[src/rtl/rng_pkg.sv]
// rtl/rng_pkg.sv - shared deck constants, FSM state encoding and card range helper
package rng_pkg;

  localparam int DECK_SIZE = 52;
  localparam int CARD_W    = 8;

  typedef enum logic [1:0] {
    IDLE  = 2'd0,
    DRAW  = 2'd1,
    CLEAR = 2'd2,
    SCAN  = 2'd3
  } state_t;

  function automatic logic card_in_range(input int card, input int deck);
    return (card >= 1) && (card <= deck);
  endfunction

endpackage

[src/rtl/rng_rr_arbiter.sv]
// rtl/rng_rr_arbiter.sv - round-robin pick of the first request at or after the pointer
module rng_rr_arbiter #(
  parameter int N  = 4,
  parameter int PW = $clog2(N)
) (
  input  logic [N-1:0]  req,
  input  logic [PW-1:0] ptr,
  output logic [PW-1:0] grant,
  output logic          any
);

  always_comb begin
    grant = ptr;
    any   = 1'b0;
    for (int i = 0; i < N; i++) begin
      if (!any && req[(int'(ptr) + i) % N]) begin
        any   = 1'b1;
        grant = PW'((int'(ptr) + i) % N);
      end
    end
  end

endmodule

[src/rtl/rng_deal_controller.sv]
// rtl/rng_deal_controller.sv - deal sequencer sharing the card counter among players
// RNG_DEAL_FALLBACK_EN adds a bounded retry count and a lowest-free-card SCAN state.
module rng_deal_controller #(
  parameter int N_PLAYERS = 4,
  parameter int DECK_SIZE = rng_pkg::DECK_SIZE,
  parameter int CARD_W    = rng_pkg::CARD_W,
  parameter int MAX_RETRY = 15,
  localparam int PW = $clog2(N_PLAYERS),
  localparam int IW = $clog2(DECK_SIZE)
) (
  input  logic                 clk_ctl_i,
  input  logic                 rst_ctl_i,
  input  logic [N_PLAYERS-1:0] req_i,
  input  logic                 shuffle_i,
  input  logic [CARD_W-1:0]    card_i,
  output logic                 run_counter_o,
  output logic [CARD_W-1:0]    card_o,
  output logic [PW-1:0]        player_o,
  output logic                 card_valid_o,
  output logic [5:0]           cards_left_o,
  output logic                 deck_empty_o,
  output logic                 busy_o
);
  import rng_pkg::*;

  if (N_PLAYERS < 2 || N_PLAYERS > 8 || DECK_SIZE > 63 || MAX_RETRY < 1) begin : g_param_check
    $error("rng_deal_controller: unsupported parameter combination");
  end

  state_t                state_q, state_d;
  logic [DECK_SIZE-1:0]  mask_q;
  logic [5:0]            left_q;
  logic [PW-1:0]         ptr_q, grant_q, arb_grant, player_q;
  logic                  arb_any, pend_q, run_q, valid_q;
  logic [CARD_W-1:0]     card_q, accept_card;
  logic                  take_grant, accept, do_clear, deck_empty, draw_ok;
  logic [IW-1:0]         draw_idx, accept_idx;

`ifdef RNG_DEAL_FALLBACK_EN
  localparam int RW = $clog2(MAX_RETRY + 1);
  logic [RW-1:0] retry_q;
  logic [IW-1:0] scan_q;
`endif

  rng_rr_arbiter #(.N(N_PLAYERS), .PW(PW)) u_arb (
    .req   (req_i),
    .ptr   (ptr_q),
    .grant (arb_grant),
    .any   (arb_any)
  );

  assign deck_empty = (left_q == 6'd0);
  assign draw_idx   = IW'(card_i - CARD_W'(1));
  assign accept_idx = IW'(accept_card - CARD_W'(1));
  // Range is checked first so an out-of-deck value never selects a mask bit.
  assign draw_ok    = card_in_range(int'(card_i), DECK_SIZE) && !mask_q[draw_idx];

  always_ff @(posedge clk_ctl_i or posedge rst_ctl_i) begin
    if (rst_ctl_i) state_q <= IDLE;
    else           state_q <= state_d;
  end

  always_comb begin
    state_d     = state_q;
    take_grant  = 1'b0;
    accept      = 1'b0;
    accept_card = '0;
    do_clear    = 1'b0;
    case (state_q)
      IDLE: begin
        if (pend_q || shuffle_i) begin
          state_d = CLEAR;
        end else if (arb_any && !deck_empty) begin
          take_grant = 1'b1;
          state_d    = DRAW;
        end
      end
      DRAW: begin
        if (draw_ok) begin
          accept      = 1'b1;
          accept_card = card_i;
          state_d     = IDLE;
        end
`ifdef RNG_DEAL_FALLBACK_EN
        else if (int'(retry_q) == MAX_RETRY - 1) begin
          state_d = SCAN;
        end
`endif
      end
      CLEAR: begin
        do_clear = 1'b1;
        state_d  = IDLE;
      end
      SCAN: begin
`ifdef RNG_DEAL_FALLBACK_EN
        if (!mask_q[scan_q]) begin
          accept      = 1'b1;
          accept_card = CARD_W'(scan_q) + CARD_W'(1);
          state_d     = IDLE;
        end
`else
        state_d = IDLE;
`endif
      end
      default: state_d = IDLE;
    endcase
  end

  always_ff @(posedge clk_ctl_i or posedge rst_ctl_i) begin
    if (rst_ctl_i) begin
      mask_q   <= '0;
      left_q   <= 6'(DECK_SIZE);
      ptr_q    <= '0;
      grant_q  <= '0;
      player_q <= '0;
      card_q   <= '0;
      pend_q   <= 1'b0;
      run_q    <= 1'b0;
      valid_q  <= 1'b0;
    end else begin
      run_q   <= 1'b1;
      valid_q <= accept;
      if (take_grant) grant_q <= arb_grant;
      if (do_clear) pend_q <= 1'b0;
      else if (shuffle_i && state_q != IDLE) pend_q <= 1'b1;
      if (accept) begin
        mask_q[accept_idx] <= 1'b1;
        left_q   <= left_q - 6'd1;
        card_q   <= accept_card;
        player_q <= grant_q;
        ptr_q    <= (int'(grant_q) == N_PLAYERS - 1) ? '0 : grant_q + PW'(1);
      end
      if (do_clear) begin
        mask_q <= '0;
        left_q <= 6'(DECK_SIZE);
      end
    end
  end

`ifdef RNG_DEAL_FALLBACK_EN
  always_ff @(posedge clk_ctl_i or posedge rst_ctl_i) begin
    if (rst_ctl_i) begin
      retry_q <= '0;
      scan_q  <= '0;
    end else begin
      if (take_grant) retry_q <= '0;
      else if (state_q == DRAW && !draw_ok) retry_q <= retry_q + RW'(1);
      if (state_q == DRAW) scan_q <= '0;
      else if (state_q == SCAN) scan_q <= scan_q + IW'(1);
    end
  end
`endif

  assign run_counter_o = run_q;
  assign card_o        = card_q;
  assign player_o      = player_q;
  assign card_valid_o  = valid_q;
  assign cards_left_o  = left_q;
  assign deck_empty_o  = deck_empty;
  assign busy_o        = (state_q != IDLE);

endmodule
[config.mk]
export PLATFORM = ihp-sg13g2
export DESIGN_NAME = rng_deal_controller
export DESIGN_NICKNAME = d
export VERILOG_FILES = /design/src/rtl/rng_pkg.sv /design/src/rtl/rng_rr_arbiter.sv /design/src/rtl/rng_deal_controller.sv
export SDC_FILE = /design/constraint.sdc
export NUM_CORES = 1
export LEC_CHECK = 0
export BUFFER_PORTS_ARGS = -buffer_cell sg13g2_buf_1
export CORE_MARGIN = 20
export CORE_UTILIZATION = 45
export DETAILED_ROUTE_END_ITERATION = 8
export GPL_TIMING_DRIVEN = 0
export SETUP_SLACK_MARGIN = 0.1
export SLEW_MARGIN = 10
export SYNTH_ARGS = -nofsm -noshare
export SYNTH_HDL_FRONTEND = slang
export SYNTH_SLANG_ARGS = --single-unit
export TNS_END_PERCENT = 30
[constraint.sdc]
create_clock -name clk_ctl_i -period 3.2 [get_ports clk_ctl_i]
set_input_delay 0.16 -clock clk_ctl_i [delete_from_list [all_inputs] [get_ports clk_ctl_i]]
set_output_delay 0.16 -clock clk_ctl_i [all_outputs]
set_load 0.02 [all_outputs]
=== After elaboration in Yosys (flattened, before gate mapping) ===
Cells that the tools add are included.

* Bits in registers: 77
* Word-level logic and storage cells: 101

* Bitwise operators: 4
* $add $sub $neg: 7
* Reductions and logical operators: 24
* Magnitude comparators: 9
* Multiplexer cells: 41
* Eq/ne operators: 6

{| class="wikitable"
|+ Operator list
! cell !! number
|-
| two-way mux 52 bit || 2
|-
| bitwise OR 52 bit || 1
|-
| two-way mux 1 bit || 21
|-
| subtractor 6 x 1 -> 6 bit, second input constant || 3
|-
| two-way mux 8 bit || 2
|-
| less-than comparator 6 x 7 -> 1 bit, second input constant || 2
|-
| two-way mux 2 bit || 7
|-
| less-than comparator 3 x 4 -> 1 bit, second input constant || 3
|-
| two-way mux 6 bit || 2
|-
| binary-select mux 1 bit (select 2 bit) || 4
|-
| >= comparator 8 x 1 -> 1 bit, second input constant || 1
|-
| <= comparator 8 x 6 -> 1 bit, second input constant || 1
|-
| logical AND 1 bit || 8
|-
| OR reduction 2 bit || 4
|-
| binary-select mux 1 bit (select 6 bit) || 1
|-
| demux 1 bit (select 6 bit) || 1
|-
| >= comparator 6 x 1 -> 1 bit, second input constant || 1
|-
| logical NOT 6 bit || 1
|-
| one-hot mux 2 bit (3 select lines) || 1
|-
| nonzero test 2 bit || 3
|-
| logical NOT 1 bit || 5
|-
| adder 2 x 1 -> 2 bit, second input constant || 2
|-
| adder 2 bit, second input constant || 2
|-
| == test 2 x 1 -> 1 bit, second input constant || 2
|-
| other kinds (8) || 11
|}

=== Longest topological paths before layout ===
* Word-level depth: 18
* Depth in mapped cells: 12
* Depth with buffers taken out: 7

=== Hierarchy ===
A second synthesis with hierarchy kept.

* Cell total of the unflattened synthesis: 456
* Area total of the unflattened synthesis: 7511.5 sq um

{| class="wikitable"
|+ Modules (own cells, without submodules)
! module !! area an instance (sq um) !! instances !! cells each
|-
| rng_deal_controller || 7335.5 || 1 || 437
|-
| rng_rr_arbiter || 175.9 || 1 || 19
|}

=== Worst setup path before layout ===
OpenSTA, ideal clock, no wires.

* Path type: input to register
* Start: in card_i[1]
* End: reg left_q[5] (netlist: cards_left_o[5])
* Arrival: 1.408 ns
* Slack: 1.670 ns
* Stages: 11
* Library setup time: 0.122 ns
* Path buffers: 4
* Cell sequence: buf_8 > buf_8 > o21ai_1 > a21o_1 > nand4_1 > nor4_2 > a22oi_1 > buf_4 > buf_8 > nor4_2 > mux2_1

* Word-level cells in the longest chain between the ends: 8
* Elaborated cells on any way between the ends: 11
* Classes of those cells: add/sub (1); order compare (2); mux (4); reduce/logical (4)

{| class="wikitable"
|+ Ends and longest elaborated chain
! what !! line !! text
|-
| start: declaration || rng_deal_controller.sv:15 || <nowiki>input logic [CARD_W-1:0] card_i,</nowiki>
|-
| subtractor 6 x 1 -> 6 bit || rng_deal_controller.sv:53 || <nowiki>assign draw_idx = IW'(card_i - CARD_W'(1));</nowiki>
|-
| binary-select mux 1 bit (select 6 bit) || rng_deal_controller.sv:56 || <nowiki>assign draw_ok = card_in_range(int'(card_i), DECK_SIZE) && !mask_q[draw_idx];</nowiki>
|-
| two-way mux 1 bit (not written as such) || rng_deal_controller.sv:56 ||
|-
| logical NOT 1 bit || rng_deal_controller.sv:56 ||
|-
| logical AND 1 bit (*) || rng_deal_controller.sv:56 ||
|-
| two-way mux 1 bit (*) || rng_deal_controller.sv:79 || <nowiki>if (draw_ok) begin</nowiki>
|-
| two-way mux 1 bit (*) || rng_deal_controller.sv:69 || <nowiki>case (state_q)</nowiki>
|-
| nonzero test 2 bit (no source line) (*) || n/a ||
|-
| end signal: assignment || rng_deal_controller.sv:112 || <nowiki>left_q <= 6'(DECK_SIZE);</nowiki>
|-
| end signal: assignment || rng_deal_controller.sv:128 || <nowiki>left_q <= left_q - 6'd1;</nowiki>
|-
| end signal: assignment || rng_deal_controller.sv:135 || <nowiki>left_q <= 6'(DECK_SIZE);</nowiki>
|-
| end: declaration || rng_deal_controller.sv:32 || <nowiki>logic [5:0] left_q;</nowiki>
|}

Every way passes the cells marked *; elsewhere a longest branch is shown, timed or not. The select of a mux whose other input is x is not followed.
A chain may end at the register's enable or synchronous reset.

=== Worst setup path in the final report ===
* Start: in card_i[0]
* End: reg mask_q[16]

* Word-level cells in the longest chain between the ends: 15
* Elaborated cells on any way between the ends: 22
* Classes of those cells: add/sub (2); order compare (4); mux (10); bitwise (1); reduce/logical (5)

{| class="wikitable"
|+ Ends and longest elaborated chain
! what !! line !! text
|-
| subtractor 6 x 1 -> 6 bit || rng_deal_controller.sv:53 ||
|-
| binary-select mux 1 bit (select 6 bit) || rng_deal_controller.sv:56 ||
|-
| two-way mux 1 bit (not written as such) || rng_deal_controller.sv:56 ||
|-
| logical NOT 1 bit || rng_deal_controller.sv:56 ||
|-
| logical AND 1 bit || rng_deal_controller.sv:56 ||
|-
| two-way mux 8 bit || rng_deal_controller.sv:79 ||
|-
| two-way mux 8 bit || rng_deal_controller.sv:69 ||
|-
| subtractor 6 x 1 -> 6 bit || rng_deal_controller.sv:54 || <nowiki>assign accept_idx = IW'(accept_card - CARD_W'(1));</nowiki>
|-
| less-than comparator 6 x 7 -> 1 bit (not written as such) or >= comparator 6 x 1 -> 1 bit (tied branches) || rng_deal_controller.sv:127 || <nowiki>mask_q[accept_idx] <= 1'b1;</nowiki>
|-
| logical AND 1 bit (not written as such) || rng_deal_controller.sv:127 ||
|-
| two-way mux 1 bit (not written as such) || rng_deal_controller.sv:127 ||
|-
| demux 1 bit (select 6 bit) || rng_deal_controller.sv:127 ||
|-
| bitwise OR 52 bit (no source line) || n/a ||
|-
| two-way mux 52 bit || rng_deal_controller.sv:126 || <nowiki>if (accept) begin</nowiki>
|-
| two-way mux 52 bit || rng_deal_controller.sv:133 || <nowiki>if (do_clear) begin</nowiki>
|-
| end signal: assignment || rng_deal_controller.sv:111 || <nowiki>mask_q <= '0;</nowiki>
|-
| end signal: indexed assignment || rng_deal_controller.sv:127 ||
|-
| end signal: assignment || rng_deal_controller.sv:134 || <nowiki>mask_q <= '0;</nowiki>
|-
| end: declaration || rng_deal_controller.sv:31 || <nowiki>logic [DECK_SIZE-1:0] mask_q;</nowiki>
|}

Several ways; a longest one is shown, not always the timed one. The select of a mux whose other input is x is not followed.

==> out/metrics.yaml <==
sta:
  fmax_ghz: 0.439
  post-route-period-util_pct: 71.2
  hold_violations: 0
  relSlewSlack_pct: 86.9
  setup-tns-final_ns: 0
  period_needed_ns: 2.28
  skew_ns: 0.00653
  final-setup-viol-count: 0
  worst_pin_slew_ns: 0.330
  slew_violations: 0
  rsz0062_at_grt: "no"
  drv_fanout: 1
setup_path:
  arrival_ns: 2.49
  crit_top_cell: "buf_1"
  slowest_stage: "buf_1"
  reg2reg_from: "mask_q[50]$_DFFE_PP0P_"
  r2r_end: "mask_q[16]$_DFFE_PP0P_"
  worstPathCellList: "buf_1 > buf_4 > buf_1 > buf_2 > buf_1 > o21ai_1 > a221oi_1 > o21ai_1 > a22oi_1 > buf_4 > buf_8 > buf_1 > buf_4 > buf_1 > nand3b_1 > a21oi_1"
  critPathTopFamily: "buffers and inverters"
  cp_num_buf_inv: 10
  critPathKind: "primary input to flop"
  crit_path_end_kind: "flop"
  worstPathRequired_ns: 3.41
  worstPathMaxFanout: 8
  slowest_delay_ns: 0.25
  r2r_slack_ns: 1.33
  cp-start-kind: "primary input"
  rr_worst_depth: 12
min_path:
  hold_class: "primary input to flop"
  min_to: "state_q[1]$_DFFE_PP0P_"
  whs_path_depth: 3
  hold_start: "shuffle_i"
power:
  power.density_nw_per_um2: 294
  ir_drop_mv: 2.32
  p_leak_nw: 548
floorplan:
  initial_core_util_pct: 46.7
  die_area_um2: 30000
  die_h_um: 173
  rows: 34
  pin_count: 35
  core_area_um2: 17100
  die_w_um: 173
  n_tap_cell: 0
detailed_routing:
  via_count: 3861
  metal2_length_um: 8660
  dr.pass1.iters: 5
  dr_wl_metal4_um: 1000
  finalWirelength_um: 17500
  dr.first_iter.drc_count: 187
  postRouteAntennaNets: 0
  drc: 0
  topRoutingLayerUsed: "Metal4"
  wl_per_cell_um: 29.7
  route.metal3.wl_um: 7830
  avgViaCountPerCell: 6.56
yosys:
  synth_area_per_cell_um2: 16.3
  synth-compound-area-share_pct: 12.1
  synth.distinct_cells: 34
  ys_ff_latch: 75
  synthTopCellsByArea: "dfrbpq_1, a21oi_1, mux2_1, or4_1, inv_1"
  yosys-top-cells-count: "dfrbpq_1, a21oi_1, inv_1"
  seq_area_frac_synth_pct: 46.0
  synth_top_cell_by_area: "dfrbpq_1"
  syn_inst: 489
  synth_area_um2: 7980
  synth_ff_type: "dfrbpq_1"
  synthMuxAreaShare_pct: 7.62
  synth_top_cell_area_share_pct: 46.0
  synth-xor-area-share_pct: 0.182
  yosysMostFrequentCell: "dfrbpq_1"
  synth_comb_area_leader: "simple AND/OR/NAND/NOR gates"
  ys_warn_count: 1
  yosys.area_share.simple_pct: 23.1
final_layout:
  multiInputGateArea_um2: 3430
  final_util_pct: 52.5
  regArea_um2: 3670
  nFillCells: 985
  drive_above_1_share_pct: 8.32
  nNetsFinal: 601
  area_delta_synth_final_pct: 12.3
  stdcell_area_um2: 8970
  diodes: 0
clock_network:
  htree_levels: 4
  cts.sinks: 75
  clkTransAtPathRegs_ns: 0.04
  clk_latency_ns: 0.34
  clock_path_buffers: 2
  cts_buffers: 17
  tritoncts: "done"
  cts_setup_buffers: 0
  ctsResizeCount: 0
  root_buffer: "buf_4"
  cts_hold_buf: 0
grt:
  grt_antenna_before_repair: 0
  grt_usage_pct: 8.05
  grt_overflow: 0
  first_global_vias: 3966
  grt_max_degree: 17
  grt_pass1_wl_um: 27300
place:
  hpwl_um: 13400
  place_area_um2: 8550
  place_congestion: 0.500
  place.port_buffers: 28
outcome:
  status: "finished, violations left"
  violations: "max-fanout violations"
flow_run:
  drv_cap: 0
[routing by layer]
metal / global-route usage, % / vias up
Metal5: 0 / -
Metal1: - / 1929
Metal3: 12.9 / 144
Metal4: 0.329 / 0
Metal2: 19.8 / 1788
[sequential cells by signal, summed over array words and instances (netlist names)]
signal,cells
run_counter_o,1
ptr_q,2
card_valid_o,1
player_o,2
card_o,6
state_q,2
cards_left_o,6
mask_q,52
pend_q,1
grant_q,2
[power breakdown]
part,total [mW],internal [mW],switching (mW)
logic,0.513,0.202,0.311
clock network,0.648,0.382,0.266
registers,1.48,1.43,0.0496
[layout by cell type (no fill, tap or decap)]
cell / n
tielo: 2
or2_1: 6
nor3_1: 27
nor2_1: 25
o21ai_1: 24
buf_1: 100
buf_2: 7
a21oi_1: 60
nor2b_1: 6
nand3b_1: 20
nand4_1: 3
mux4_1: 5
or4_1: 25
buf_8: 22
or3_1: 10
mux2_1: 23
and2_1: 7
inv_1: 64
xor2_1: 1
dfrbpq_1: 75
nor3_2: 1
a22oi_1: 3
buf_4: 12
nor4_1: 2
inv_2: 1
tiehi: 1
and3_1: 1
nor4_2: 5
a221oi_1: 5
a21o_1: 8
nand3_1: 4
nand2_1: 23
nor2b_2: 1
nand2b_1: 10
[per-stage QoR]
step                      power, mW  hold WS, ns  instances  setup WS, ns
after CTS                      2.65      0.00167        589         0.929
after floorplan                1.82        0.260        490          1.53
after global placement         1.96        0.275        518         0.949
final                          2.64       0.0168        589         0.921
after detailed placement       2.01        0.279        567         0.595
after global routing           2.76       0.0257        589         0.751
[cells by family (layout without fill, tap and decap cells)]
family                    count (synthesis)  count (layout)
xor gates and xnor gates                  1               1
muxes                                    28              28
other                                     2               3
buffers and inverters                   107             206
and+or+nand+nor                         176             176
DFF                                      75              75
AOI/OAI and AO/OA                       100             100
[cell type report]
type	instances	share of cell area (%)
timing repair buffer	77	6.23
clock inverter	5	0.304
clock buffer	17	4.37
multi-input combinational	305	38.3
sequential	75	41.0
tie	3	0.243
buffer	47	5.93
inverter	60	3.66
[tightest hold or removal path: stages]
cell and delay, ns:
buf_1 0.07, nor2_1 0.06, nor2_1 0.04
[worst max-delay path by stage]
stage,endpoint,start,depth (start not counted)
floorplan,card_o[0]$_DFFE_PP0P_,rst_ctl_i,1
global placement,mask_q[50]$_DFFE_PP0P_,rst_ctl_i,2
detailed placement,mask_q[18]$_DFFE_PP0P_,card_i[0],16
CTS,mask_q[18]$_DFFE_PP0P_,card_i[0],16
global route,mask_q[18]$_DFFE_PP0P_,card_i[0],16
finish,mask_q[16]$_DFFE_PP0P_,card_i[0],16
No activity file was read; power rests on OpenSTA's default activity.
